$ cat config.mk
export PLATFORM = ihp-sg13g2
export DESIGN_NAME = accumulator_multichannel
export DESIGN_NICKNAME = d
export VERILOG_FILES = /design/src/rtl/accumulator_pkg.sv /design/src/rtl/rising_edge_shot.sv /design/src/rtl/accumulator_multichannel.sv
export SDC_FILE = /design/constraint.sdc
export NUM_CORES = 1
export LEC_CHECK = 0
export ABC_AREA = 1
export BUFFER_PORTS_ARGS = -buffer_cell sg13g2_buf_2
export CELL_PAD_IN_SITES_DETAIL_PLACEMENT = 0
export CELL_PAD_IN_SITES_GLOBAL_PLACEMENT = 1
export CORE_MARGIN = 30
export CORE_UTILIZATION = 45
export CTS_CLUSTER_SIZE = 4
export DETAILED_ROUTE_END_ITERATION = 10
export PLACE_DENSITY_LB_ADDON = 0.1
export SYNTH_ARGS = -nofsm -noshare
export SYNTH_HDL_FRONTEND = slang
export SYNTH_SLANG_ARGS = --single-unit
$ cat constraint.sdc
create_clock -name clk -period 2.43 [get_ports clk]
set_clock_uncertainty 0.1 [all_clocks]
set_input_delay 0 -clock clk [delete_from_list [all_inputs] [get_ports clk]]
set_output_delay 0 -clock clk [all_outputs]
set_load 0.005 [all_outputs]
$ cat src/rtl/accumulator_pkg.sv
// Shared constants and helpers for the multi-channel accumulator and its edge detector.
package accumulator_pkg;

    localparam bit ACC_MODE_WRAP = 1'b0;
    localparam bit ACC_MODE_SAT  = 1'b1;

    // A single channel still needs a 1-bit select port.
    function automatic int ch_width(input int n);
        return (n <= 1) ? 1 : $clog2(n);
    endfunction

endpackage

$ cat src/rtl/rising_edge_shot.sv
// Registered rising-edge detector: one-cycle shot the edge after level goes 0 -> 1.
module rising_edge_shot (
    input  logic clk,
    input  logic reset,
    input  logic level,
    output logic shot
);

    logic hist;

    // History resets to 0, so a level already high at reset release yields one shot.
    always_ff @(posedge clk or posedge reset) begin
        if (reset) begin
            hist <= 1'b0;
            shot <= 1'b0;
        end else begin
            hist <= level;
            shot <= level & ~hist;
        end
    end

endmodule

$ cat src/rtl/accumulator_multichannel.sv
// CHANNELS independent running sums, one add per enable rising edge, with
// wrap/saturate overflow, per-channel clear, sticky overflow flags and a registered read port.
module accumulator_multichannel
    import accumulator_pkg::*;
#(
    parameter int WORD_LENGTH = 8,
    parameter int ACC_LENGTH  = 12,
    parameter int CHANNELS    = 4,
    parameter bit SATURATE    = ACC_MODE_SAT,
    localparam int CH_W       = ch_width(CHANNELS)
) (
    input  logic                   clk,
    input  logic                   reset,
    input  logic                   enable,
    input  logic [CH_W-1:0]        channel,
    input  logic [WORD_LENGTH-1:0] Data_Input,
    input  logic                   clear,
    input  logic                   Read,
    output logic [ACC_LENGTH-1:0]  Data_Output,
    output logic                   Data_Valid,
    output logic [CHANNELS-1:0]    Overflow
);

    logic                   shot;
    logic [CH_W-1:0]        pend_ch;
    logic [WORD_LENGTH-1:0] pend_data;
    logic [ACC_LENGTH-1:0]  acc [CHANNELS];
    logic [ACC_LENGTH-1:0]  acc_sel;
    logic [ACC_LENGTH-1:0]  rd_sel;
    logic [ACC_LENGTH-1:0]  add_result;
    logic [ACC_LENGTH:0]    sum;
    logic                   add_carry;

    rising_edge_shot u_shot (
        .clk   (clk),
        .reset (reset),
        .level (enable),
        .shot  (shot)
    );

    // Capturing every cycle is enough: the shot is only ever paired with the
    // operands sampled on the same edge that produced it.
    always_ff @(posedge clk or posedge reset) begin
        if (reset) begin
            pend_ch   <= '0;
            pend_data <= '0;
        end else begin
            pend_ch   <= channel;
            pend_data <= Data_Input;
        end
    end

    // Out-of-range selects match no channel, so the add mux and read mux both fall back to 0.
    always_comb begin
        acc_sel = '0;
        rd_sel  = '0;
        for (int i = 0; i < CHANNELS; i++) begin
            if (pend_ch == CH_W'(i)) acc_sel = acc[i];
            if (channel == CH_W'(i)) rd_sel  = acc[i];
        end
        sum       = {1'b0, acc_sel} + (ACC_LENGTH+1)'(pend_data);
        add_carry = sum[ACC_LENGTH];
        if (add_carry && (SATURATE == ACC_MODE_SAT)) add_result = '1;
        else                                         add_result = sum[ACC_LENGTH-1:0];
    end

    // Clear has priority over a pending add to the same channel.
    always_ff @(posedge clk or posedge reset) begin
        if (reset) begin
            for (int i = 0; i < CHANNELS; i++) acc[i] <= '0;
            Overflow <= '0;
        end else begin
            for (int i = 0; i < CHANNELS; i++) begin
                if (clear && (channel == CH_W'(i))) begin
                    acc[i]      <= '0;
                    Overflow[i] <= 1'b0;
                end else if (shot && (pend_ch == CH_W'(i))) begin
                    acc[i] <= add_result;
                    if (add_carry) Overflow[i] <= 1'b1;
                end
            end
        end
    end

    // Read/Data_Valid: a Read sampled at an edge strobes Data_Valid for the next
    // cycle with Data_Output holding the pre-update value; there is no back-pressure.
    always_ff @(posedge clk or posedge reset) begin
        if (reset) begin
            Data_Output <= '0;
            Data_Valid  <= 1'b0;
        end else begin
            Data_Valid <= Read;
            if (Read) Data_Output <= rd_sel;
        end
    end

endmodule

## Yosys cells after proc, flatten, opt, wreduce, memory -nomap -nowiden

Index checks and enable logic that the tools add are counted.

- Register bits after elaboration: 77
- Input bits: 15
- Output and inout port bits: 17
- Word-level logic and storage cells: 71

- $add $sub $neg: 1
- Eq/ne operators: 6
- Mux-type cells: 26
- Bitwise gates (word level): 2
- Reduce and logical (&&, ||, !) cells: 22

Operator list:

| cell | count |
|---|---|
| $mux W12 | 17 |
| $reduce_bool A2 Y1 | 8 |
| $add A12 B8 Y13 | 1 |
| $mux W1 | 9 |
| $eq A2 B2 Y1 const B | 4 |
| $logic_and A1 B1 Y1 | 8 |
| $reduce_and A2 Y1 | 4 |
| $eq A2 B1 Y1 const B | 2 |
| $logic_not A2 Y1 | 2 |
| $and A1 B1 Y1 | 1 |
| $not A1 Y1 | 1 |

## Longest topological paths before layout

Gate-level depths: netlist of run 1.

- Depth in word-level cells: 9
- Mapped depth: 23
- Gate-level depth less buffers: 23

## Hierarchy

From an unflattened synthesis of run 1, not the netlist that was laid out.

- Cells, all modules: 460
- Area, all modules: 7002.5 µm²

By module, submodules not included:

| module | instances | cells each | area each (µm²) | seq. area each (µm²) |
|---|---|---|---|---|
| accumulator_multichannel | 1 | 455 | 6880.9 | 3674.2 |
| rising_edge_shot | 1 | 5 | 121.6 | 98.0 |

## Worst setup path before layout of run 1

No wires, ideal clock.

- Path type: reg-to-reg
- Start point: register pend_ch[1]
- End point: register acc[16] in the netlist's numbering
- Setup time: 117 ps
- Arrival time: 1542 ps
- Required time: 2213 ps
- Path slack: 671 ps
- Cell stages (with the launch flop): 23
- Path buffers: 0
- Period minus slack after synthesis: 1759 ps
- Cells stage by stage: dfrbpq_1 -> nand2_2 -> nor2b_2 -> nor2_1 -> nand2_2 -> nand2_2 -> o21ai_1 -> nand2_1 -> nand2_2 -> nand2_2 -> nand2_2 -> nand2_2 -> nand2_2 -> nand2_2 -> nand2_2 -> nand2_2 -> nand2_2 -> nand2_2 -> nor2_2 -> inv_4 -> nand2_2 -> nand2_1 -> nand2_1

- Cells in the longest elaborated chain, start to end: 9
- Elaborated cells on any way between the ends: 14
- Those cells by class: 1 x add/sub; 3 x eq/ne; 7 x mux; 3 x reduce/logical

Ends and longest elaborated chain:

| element | line | text |
|---|---|---|
| from (decl) | accumulator_multichannel.sv:25 | `logic [CH_W-1:0] pend_ch;` |
| from (signal assigned) | accumulator_multichannel.sv:48 | `pend_ch <= channel;` |
| $logic_not A2 Y1 | accumulator_multichannel.sv:58 | `if (pend_ch == CH_W'(i)) acc_sel = acc[i];` |
| $mux W12 (4 in series) | accumulator_multichannel.sv:58 |  |
| $add A12 B8 Y13 | accumulator_multichannel.sv:61 | `sum = {1'b0, acc_sel} + (ACC_LENGTH+1)'(pend_data);` |
| $mux W12 | accumulator_multichannel.sv:63 | `if (add_carry && (SATURATE == ACC_MODE_SAT)) add_result = '1;` |
| $mux W12 | accumulator_multichannel.sv:77 | `end else if (shot && (pend_ch == CH_W'(i))) begin` |
| $mux W12 | accumulator_multichannel.sv:74 | `if (clear && (channel == CH_W'(i))) begin` |
| to (signal, indexed assignment) | accumulator_multichannel.sv:78 | `acc[i] <= add_result;` |
| to (decl) | accumulator_multichannel.sv:27 | `logic [ACC_LENGTH-1:0] acc [CHANNELS];` |

Parallel ways exist; a longest one is shown, timed or not. The select of a mux whose other input is x is not followed.
A chain may end at the register's enable or synchronous reset.

## Final worst setup path of run 1

- Start point: register pend_ch[1]
- End point: register acc[42] in the netlist's numbering

- Cells in the longest elaborated chain, start to end: 9
- Elaborated cells on any way between the ends: 14
- Those cells by class: 1 x add/sub; 3 x eq/ne; 7 x mux; 3 x reduce/logical

Ends and longest elaborated chain:

| element | line |
|---|---|
| $logic_not A2 Y1 | accumulator_multichannel.sv:58, accumulator_multichannel.sv:77 |
| $mux W12 (4 in series) | accumulator_multichannel.sv:58 |
| $add A12 B8 Y13 | accumulator_multichannel.sv:61 |
| $mux W12 | accumulator_multichannel.sv:63 |
| $mux W12 | accumulator_multichannel.sv:77 |
| $mux W12 | accumulator_multichannel.sv:74 |

Parallel ways exist; a longest one is shown, timed or not. The select of a mux whose other input is x is not followed.

==> results of run 1 <==
-- sequential cells by signal, summed over array words and instances, names as in the netlist --
register,cells
Data_Output,12
Data_Valid,1
Overflow,4
acc,48
pend_ch,2
pend_data,8
u_shot.hist,1
u_shot.shot,1
-- Yosys cell counts (all sizes together) --
master / n
nand2: 187
dfrbpq: 77
inv: 34
a22oi: 29
nand3: 17
a21oi: 16
nor2: 15
nor2b: 15
buf: 14
a221oi: 10
o21ai: 10
xnor2: 8
nor3: 7
xor2: 4
a21o: 3
and2: 3
nand2b: 3
nand4: 3
and3: 1
-- power breakdown --
| group | internal (mW) | total [mW] | switching (mW) |
|---|---|---|---|
| logic | 0.156 | 0.367 | 0.210 |
| registers | 1.88 | 1.95 | 0.0656 |
| clock network | 0.501 | 0.843 | 0.342 |
| total | 2.54 | 3.15 | 0.618 |
-- cell type report --
| cell class | instances | area share (%) |
|---|---|---|
| flip-flops and latches | 77 | 46.3 |
| multi-input cells | 331 | 35.9 |
| repair buffers | 82 | 10.2 |
| clock buffers | 17 | 4.81 |
| inverters | 34 | 2.47 |
| clock inverters | 3 | 0.201 |
-- worst max-delay path, delay by kind of cell (launching register included) --
kind	cells	cell delay, ps
compound gates	1	140
buf+inv	1	110
flops	1	270
simple gates	19	1460
-- per-stage QoR --
step | hold WS, ps | setup WS, ps | utilization [%] | power, mW | cells
floorplan | -67.8 | 671 | - | 2.19 | 456
global placement | -8.97 | 331 | 49.3 | 2.30 | 504
detailed placement | -8.48 | 303 | 49.3 | 2.31 | 504
CTS | 7.05 | 276 | 53.5 | 3.16 | 538
global route | 1.25 | 55.1 | 54.2 | 3.26 | 544
finish | 23.1 | 235 | 54.2 | 3.15 | 544
-- final timing paths --
kind / start / to / cells past startpoint
setup / recovery: pend_ch[1]$_DFF_PP0_ / acc[42]$_DFFE_PP0P_ / 21
max in group asynchronous: reset / Overflow[2]$_DFFE_PP0P_ / 6
hold reg to reg: u_shot.hist$_DFF_PP0_ / u_shot.shot$_DFF_PP0_ / 1
min in group asynchronous: reset / pend_data[5]$_DFF_PP0_ / 3
setup reg to reg: pend_ch[1]$_DFF_PP0_ / acc[42]$_DFFE_PP0P_ / 21
hold / removal: Data_Input[2] / pend_data[2]$_DFF_PP0_ / 2
-- layer usage --
metal | global-route usage (%) | vias up | share of wire, %
Metal4 | 0.0391 | 2 | 2.0
Metal1 | - | 1739 | -
Metal5 | 0.0517 | - | 0.23
Metal3 | 11.4 | 76 | 49
Metal2 | 14.6 | 1618 | 49
-- kinds of logic (layout without fill, tap and decap cells) --
family	after synthesis	count (layout)	synth area share (%)
DFF	77	77	53.8
xor gates and xnor gates	12	12	2.48
AOI/OAI and AO/OA	68	68	10.5
and+or+nand+nor	251	251	28.8
buffers and inverters	48	136	4.45
==> flow_summary.toml, run 1 <==
[status]
result_of_the_run = "finished, violations left"
violations_in_the_final_reports = "max-fanout violations"

[timing]
slew_headroom_pct = 76.8
final_max_slew_viol_count = 0
final-setup-viol-count = 0
timing.setup.tns_ps = 0
max_freq_mhz = 456
final.min_clock_period_ps = 2190
grt_setup_unrepaired = "no"
timing.final.crit_share_pct = 90.3
drv_fanout = 1
report.final.hold_viol_count = 0
timing_worst_slew_pin_value_ps = 581

[cells_and_area]
syn_to_final_growth_pct = 16.1
non_filler_cell_area_final_mm2 = 0.00814
drive_above_1_share_pct = 14.9
final_common_cell = "sg13g2_nand2_1"
nNetsFinal = 558
n_fill_cell = 865
final-seq-area_mm2 = 0.00377
area_of_the_multi_input_gates_mm2 = 0.00293
insertedDiodeCount = 0
commonest_cells_after_routing_fill_and_taps_aside = "165 x sg13g2_nand2_1, 77 x sg13g2_dfrbpq_1, 32 x sg13g2_inv_1, 32 x sg13g2_buf_2, 30 x sg13g2_buf_1"

[routing]
routed-via-count = 3435
antenna_left = 0
routed_length_on_metal4_um = 313
dr_wl_metal3_um = 7860
initialDrtViolationCount = 170
routedWlPerCell_um = 29.4
metal2Wirelength_um = 7780
avgViaCountPerCell = 6.31
drc_violations_left = 0
first_pass_iters = 4
route.final.wire_length_um = 16000

[setup_path]
cp_arrival_ps = 2320
reg2reg_slack_ps = 240
timing.critical_path.fanout_max = 8
path_common_cell = "sg13g2_nand2_2"
criticalPathCategory = "reg -> reg"
critPathMaxStageDelay_ps = 270
critPathLaunchType = "register"
endpoint_class_of_the_critical_path = "register"
worstPathRequired_ps = 2550
worstPathCellList = "nor2_2 -> nand2_1 -> nand2_1 -> nor3_1 -> o21ai_1 -> nand2_1 -> nand2_2 -> nand2_2 -> nand2_2 -> nand2_2 -> nand2_2 -> nand2_2 -> nand2_2 -> nand2_2 -> nand2_2 -> nand2_2 -> nor2_2 -> inv_4 -> nand2_2 -> nand2_1 -> nand2_1"
crit_slowest_cell = "sg13g2_dfrbpq_1"

[global_route]
global_route_wire_length_before_repair_um = 24400
global_route.usage.total_pct = 6.45
antenna_found_initial = 0
first_global_vias = 3632
aggregate_global_routing_overflow = 0
maximum_number_of_pins_on_one_net_before_global_route_repair = 17

[cts]
cts.htree.levels = 4
cts_num_sinks = 77
postCtsHoldBufs = 14
post_cts_setup_driven_buffer_insertion_count = 0
clock_path_buffers = 2
cts-resized-gates = 0
clkLatencyLatePin_ps = 350
cts_tree = "done"
cts_root_buf = "sg13g2_buf_4"
numCtsBuffers = 17
cts.reportedPaths.clkPinSlew_ps = 30

[floorplanning]
fp.dieArea_mm2 = 0.0342
num_rows = 32
die_width_um = 185
well_tap_count = 0
ioPinCount = 32
die_y_um = 185
design.core.area_mm2 = 0.0150
initial_utilization_pct = 46.6

[yosys]
syn_nets = 471
netlist_area_mm2 = 0.00701
synthCells = 456
cell_types_occupying_the_most_area_after_synthesis = "sg13g2_dfrbpq_1 54%, sg13g2_nand2_1 17%, sg13g2_a22oi_1 4.5%"
ff_latch_count_synth = 77
yosysTopAreaCell = "sg13g2_dfrbpq_1"
synth-seq-area-share_pct = 53.8
synthesis.area_per_instance_um2 = 15.4
yosysTopAreaCellShare_pct = 53.8
synth.distinct_cells = 26
synth.yosys.warnings = 1

[placement]
gp_congestion = 0.493
hpwl_um = 11500
placement.cell_area_mm2 = 0.00741
buffer_ports.inserted = 31

[pwr]
leakagePower_nw = 471
worst_ir_drop_vdd_mv = 4.48
p_per_area_mw_per_mm2 = 387

[hold_path]
worst_hold_path_type = "in -> reg"

[flow_run]
cap_violations = 0
No activity file was read; power rests on OpenSTA's default activity.
==> run 2: changes to the inputs <==
- CORE_UTILIZATION: 45 -> 40
==> run 2 against run 1 <==
- the flow still finishes with violations (max-fanout violations)
- clock-buffer cell count unchanged
- worst hold slack improved by 2.5 ps
- via count down 1.3%
- core utilization fell by 6.1 points
- design area barely moved
- critical path depth rose by 1
- total power is essentially flat
- flip-flop and latch count did not move
- sequential share of layout area hardly changed
- register-to-register slack better by 60 ps
- die area increased by 8.4%
- first-iteration DRC count up 13%
- critical endpoint is now acc[24]$_DFFE_PP0P_
- largest cell class unchanged
==> flow_summary.toml, run 2 (synthesized netlist as in run 1, its figures left out) <==
[floorplanning]
num_rows = 34
die_y_um = 192
initial_utilization_pct = 41.3
ioPinCount = 32
fp.dieArea_mm2 = 0.0370
well_tap_count = 0
die_width_um = 192
design.core.area_mm2 = 0.0170

[cells_and_area]
final-instance-count-excl-fill = 546
final_util_pct = 48.0
insertedDiodeCount = 0
top_register = "acc"
area_of_the_multi_input_gates_mm2 = 0.00293
largest_register_ff_count = 48
nNetsFinal = 560
largestRegisters = "acc x48, Data_Output x12, pend_data x8"
n_fill_cell = 1033
final_common_cell = "sg13g2_nand2_1"
final-seq-area_mm2 = 0.00377
syn_to_final_growth_pct = 16.3
commonest_cells_after_routing_fill_and_taps_aside = "165 x sg13g2_nand2_1, 77 x sg13g2_dfrbpq_1, 33 x sg13g2_buf_2, 32 x sg13g2_inv_1, 32 x sg13g2_buf_1"
drive_above_1_share_pct = 15.0
non_filler_cell_area_final_mm2 = 0.00815

[timing]
final.min_clock_period_ps = 2140
timing.setup.tns_ps = 0
timing_worst_slew_pin_value_ps = 540
final-setup-viol-count = 0
slew_headroom_pct = 78.5
final_max_slew_viol_count = 0
fin_hold_ws_ps = 25.6
timing.final.crit_share_pct = 87.9
max_freq_mhz = 468
grt_setup_unrepaired = "no"
report.final.hold_viol_count = 0
finalWorstSetupSlack_ps = 293
drv_fanout = 1

[cts]
cts.htree.levels = 4
cts_root_buf = "sg13g2_buf_4"
numCtsBuffers = 17
clkLatencyLatePin_ps = 340
clock_path_buffers = 2
cts-resized-gates = 0
cts_num_sinks = 77
cts_tree = "done"
cts.reportedPaths.clkPinSlew_ps = 30

[setup_path]
criticalPathCategory = "reg -> reg"
path_delay_family = "simple AND/OR/NAND/NOR gates"
timing.critical_path.fanout_max = 8
critPathLaunchType = "register"
worstPathCellList = "inv_4 -> nor2_2 -> nand2_1 -> nand2_1 -> nor3_1 -> o21ai_1 -> nand2_1 -> nand2_2 -> nand2_2 -> nand2_2 -> nand2_2 -> nand2_2 -> nand2_2 -> nand2_2 -> nand2_2 -> nand2_2 -> nand2_2 -> nor2_2 -> inv_4 -> nand2_2 -> nand2_1 -> nand2_1"
r2r-end = "acc[24]$_DFFE_PP0P_"
worst-path-buf-inv = 2
reg2reg_slack_ps = 290
critical_path.reg2reg.startpoint = "pend_ch[0]$_DFF_PP0_"
crit_slowest_cell = "sg13g2_dfrbpq_1"
critPathMaxStageDelay_ps = 280
endpoint_class_of_the_critical_path = "register"
worstPathRequired_ps = 2550
path_common_cell = "sg13g2_nand2_2"
cp_arrival_ps = 2250
timing.reg2reg.worst_path_depth = 22

[status]
result_of_the_run = "finished, violations left"
violations_in_the_final_reports = "max-fanout violations"

[pwr]
fin_total_pwr_mw = 3.15
p_per_area_mw_per_mm2 = 387
worst_ir_drop_vdd_mv = 5.55
leakagePower_nw = 588

[global_route]
first_global_vias = 3436
maximum_number_of_pins_on_one_net_before_global_route_repair = 17
antenna_found_initial = 0
global_route_wire_length_before_repair_um = 24300
aggregate_global_routing_overflow = 0
global_route.usage.total_pct = 6.03

[routing]
antenna_left = 0
metal2Wirelength_um = 7980
routed-via-count = 3391
avgViaCountPerCell = 6.21
dr_wl_metal3_um = 8110
drc_violations_left = 0
route.final.wire_length_um = 16400
routed_length_on_metal4_um = 320
first_pass_iters = 4
initialDrtViolationCount = 192
routedWlPerCell_um = 30.1

[hold_path]
hold_path_startpoint = "Data_Input[7]"
min_to = "pend_data[7]$_DFF_PP0_"
min_path_cells = 2
worst_hold_path_type = "in -> reg"

[placement]
buffer_ports.inserted = 31
placement.cell_area_mm2 = 0.00743
hpwl_um = 11900
dp_cells = 507
gp_congestion = 0.484
place_worst_setup_slack_ps = 319

[flow_run]
cap_violations = 0
-- run 2: how the worst max path moves through the flow --
stage	startpoint	end	slack, ps	depth (start not counted)
after CTS	pend_ch[0]$_DFF_PP0_	acc[3]$_DFFE_PP0P_	290	22
final	pend_ch[0]$_DFF_PP0_	acc[24]$_DFFE_PP0P_	290	22
after floorplan	pend_ch[1]$_DFF_PP0_	acc[16]$_DFFE_PP0P_	670	22
after global routing	pend_ch[0]$_DFF_PP0_	acc[27]$_DFFE_PP0P_	90	22
after global placement	pend_ch[1]$_DFF_PP0_	acc[13]$_DFFE_PP0P_	380	21
after detailed placement	pend_ch[0]$_DFF_PP0_	acc[3]$_DFFE_PP0P_	320	22
-- run 2: what timing repair did --
item	4_1_cts	5_1_grt
hold buffers	14	5
hold endpoints to repair	24	5
setup buffers	0	0
-- run 2: report_power, final --
part           switching [mW]  internal, mW  total (mW)
Clock                   0.342         0.500       0.843
Combinational           0.212         0.156       0.368
Sequential             0.0645          1.88        1.94
Total                   0.619          2.54        3.15
-- run 2: cell type report --
class / count / area share, %
Sequential cell: 77 / 46.3
Multi-Input combinational cell: 331 / 35.9
Clock buffer: 17 / 4.81
Clock inverter: 3 / 0.200
Inverter: 34 / 2.47
Timing Repair Buffer: 84 / 10.3
-- run 2: layer usage --
| layer | global-route usage [%] | share of wire (%) | vias to the layer above |
|---|---|---|---|
| Metal2 | 13.8 | 49 | 1580 |
| Metal3 | 10.6 | 49 | 73 |
| Metal4 | 0 | 1.9 | 5 |
| Metal1 | - | - | 1733 |
| Metal5 | 0 | 0.13 | - |
==> run 3: changes to the inputs <==
- ABC_AREA: 1 -> unset
- CTS_BUF_LIST: unset -> sg13g2_buf_8
==> run 3 against run 2 <==
- sequential share of layout area decreased by 3.1 points
- clock-buffer cell count unchanged
- core utilization decreased by 3.3 points
- the flow still finishes with violations (max-fanout violations)
- final cell count decreased by 12%
- wire length decreased by 3.1%
- clock power increased by 1%
- non-clock buffer count increased by 8
- flip-flop and latch count unchanged
==> flow_summary.toml, run 3 <==
[routing]
initialDrtViolationCount = 146
first_pass_iters = 4
route.final.wire_length_um = 15900
routedWlPerCell_um = 33.0
routed-via-count = 3319
drc_violations_left = 0
avgViaCountPerCell = 6.87
antenna_left = 0

[yosys]
cell_types_occupying_the_most_area_after_synthesis = "sg13g2_dfrbpq_1 48%, sg13g2_mux4_1 12%, sg13g2_a221oi_1 5.3%"
syn_nets = 422
synth.distinct_cells = 34
yosys_most_used_dff = "sg13g2_dfrbpq_1"
yosysTopAreaCellShare_pct = 47.8
synthCells = 407
ff_latch_count_synth = 77
commonest_cells_in_the_synthesized_netlist = "77 x sg13g2_dfrbpq_1, 44 x sg13g2_nor2_1, 31 x sg13g2_a21oi_1"
synthesis.area_per_instance_um2 = 19.4
synth.yosys.warnings = 1
most_numerous_cell_in_the_yosys_netlist = "sg13g2_dfrbpq_1"
yosysTopAreaCell = "sg13g2_dfrbpq_1"
netlist_area_mm2 = 0.00788
synth-seq-area-share_pct = 47.8

[status]
result_of_the_run = "finished, violations left"
violations_in_the_final_reports = "max-fanout violations"

[floorplanning]
die_width_um = 200
num_rows = 37
initial_utilization_pct = 40.4
fp.dieArea_mm2 = 0.0402
die_y_um = 200
ioPinCount = 32
well_tap_count = 0
design.core.area_mm2 = 0.0195

[global_route]
maximum_number_of_pins_on_one_net_before_global_route_repair = 17
antenna_found_initial = 0
global_route.usage.total_pct = 5.45
global_route_wire_length_before_repair_um = 24200
aggregate_global_routing_overflow = 0
first_global_vias = 3582

[cells_and_area]
largest_register_ff_count = 48
nNetsFinal = 497
insertedDiodeCount = 0
non_filler_cell_area_final_mm2 = 0.00874
top_register = "acc"
largestRegisters = "acc x48, Data_Output x12, pend_data x8"
final-seq-area_mm2 = 0.00377
drive_above_1_share_pct = 13.3
final_common_cell = "sg13g2_dfrbpq_1"
n_fill_cell = 1163
commonest_cells_after_routing_fill_and_taps_aside = "76 x sg13g2_dfrbpq_1, 44 x sg13g2_nor2_1, 41 x sg13g2_buf_1, 36 x sg13g2_buf_2, 31 x sg13g2_a21oi_1"
area_of_the_multi_input_gates_mm2 = 0.00363
syn_to_final_growth_pct = 10.9

[cts]
clkLatencyLatePin_ps = 230
cts_tree = "done"
cts_root_buf = "sg13g2_buf_8"
numCtsBuffers = 17
cts_num_sinks = 77
cts.reportedPaths.clkPinSlew_ps = 30
cts.htree.levels = 4
clock_path_buffers = 2

[timing]
grt_setup_unrepaired = "no"
fin_hold_ws_ps = 61.8
final.min_clock_period_ps = 2210
timing.final.crit_share_pct = 91.0
slew_headroom_pct = 82.5
final-setup-viol-count = 0
max_freq_mhz = 452
final_max_slew_viol_count = 0
report.final.hold_viol_count = 0
timing_worst_slew_pin_value_ps = 440
timing.setup.tns_ps = 0
drv_fanout = 1

[placement]
gp_congestion = 0.491
placement.cell_area_mm2 = 0.00812
buffer_ports.inserted = 31
hpwl_um = 12200

[pwr]
p_per_area_mw_per_mm2 = 399
worst_ir_drop_vdd_mv = 3.26
fin_total_pwr_mw = 3.49
leakagePower_nw = 720

[setup_path]
endpoint_class_of_the_critical_path = "register"
critPathLaunchType = "register"
cp_arrival_ps = 2210
timing.critical_path.fanout_max = 8
criticalPathCategory = "reg -> reg"
worstPathRequired_ps = 2430

[flow_run]
cap_violations = 0

[hold_path]
worst_hold_path_type = "in -> reg"
[run 3: cell types whose count changed after synthesis, moves of 10 or more]
cell	change
sg13g2_and2_1	+10
sg13g2_a221oi_1	+19
sg13g2_a21oi_1	+15
sg13g2_nor2_1	+32
sg13g2_a22oi_1	-26
sg13g2_mux4_1	+24
sg13g2_nand2_2	-21
sg13g2_nand2_1	-146
sg13g2_mux2_1	+12
sg13g2_o21ai_1	+11
sg13g2_buf_1	+13
sg13g2_inv_1	-21
[run 3: cell families (layout without fill, tap and decap cells)]
| logic type | after synthesis | after routing | synth area share [%] |
|---|---|---|---|
| multiplexers | 36 | 36 | 14.4 |
| XOR/XNOR | 13 | 13 | 2.39 |
| buffers and inverters | 44 | 120 | 6.08 |
| AND/OR/NAND/NOR | 144 | 144 | 16.1 |
| AO/OA/AOI/OAI | 93 | 93 | 13.3 |
| flip-flops | 77 | 77 | 47.8 |
[run 3: what timing repair did]
item | CTS | global route
resized for setup | 0 | 1
setup buffers | 0 | 1
hold endpoints to repair | 19 | 0
endpoints found under the setup margin | 0 | 33
hold buffers | 12 | 0
[run 3: worst max-delay path: stages (launching register included)]
cell and delay [ps]:
sg13g2_dfrbpq_1 310, sg13g2_buf_1 190, sg13g2_buf_1 210, sg13g2_buf_1 220
sg13g2_mux4_1 160, sg13g2_and2_1 160, sg13g2_and2_1 190, sg13g2_nor4_1 90
sg13g2_a221oi_1 140, sg13g2_buf_2 130, sg13g2_nand3_1 80, sg13g2_a21oi_1 90
[run 3: layout make-up]
type / count / share of cell area, %
multi-input cells: 286 / 41.6
clock inverters: 3 / 0.187
flip-flops and latches: 77 / 43.2
clock buffers: 17 / 4.59
inverters: 8 / 0.498
repair buffers: 92 / 9.99
[run 3: power breakdown]
part	switching (mW)	total, mW	internal, mW
Combinational	0.326	0.608	0.282
Clock	0.340	0.853	0.512
Sequential	0.0876	2.03	1.94
Total	0.753	3.49	2.74
[run 3: worst paths after layout]
check	startpoint	endpoint	slack (ps)	cells after the start
worst max-delay path	pend_ch[0]$_DFF_PP0_	acc[33]$_DFFE_PP0P_	220	11
worst min-delay path	clear	acc[17]$_DFFE_PP0P_	60	3
worst max register to register	pend_ch[0]$_DFF_PP0_	acc[33]$_DFFE_PP0P_	220	11
worst min register to register	u_shot.hist$_DFF_PP0_	u_shot.shot$_DFF_PP0_	140	1
max in group asynchronous	reset	acc[38]$_DFFE_PP0P_	1510	5
min in group asynchronous	reset	u_shot.hist$_DFF_PP0_	70	2
[run 3: metal layers]
metal   track usage (%)  wire, µm  up-vias
Metal2             11.6      7510     1543
Metal3             10.3      8260       41
Metal1                -         -     1735
Metal4                0       156        0
Metal5                0         0        -
[run 3: per-stage QoR]
stage / setup WS, ps / instances / utilization [%]
after floorplan: 684 / 407 / -
after global placement: 162 / 450 / 41.5
after detailed placement: 93.3 / 450 / 41.5
after CTS: 103 / 482 / 44.7
after global routing: 34.1 / 483 / 44.7
final: 220 / 483 / 44.7
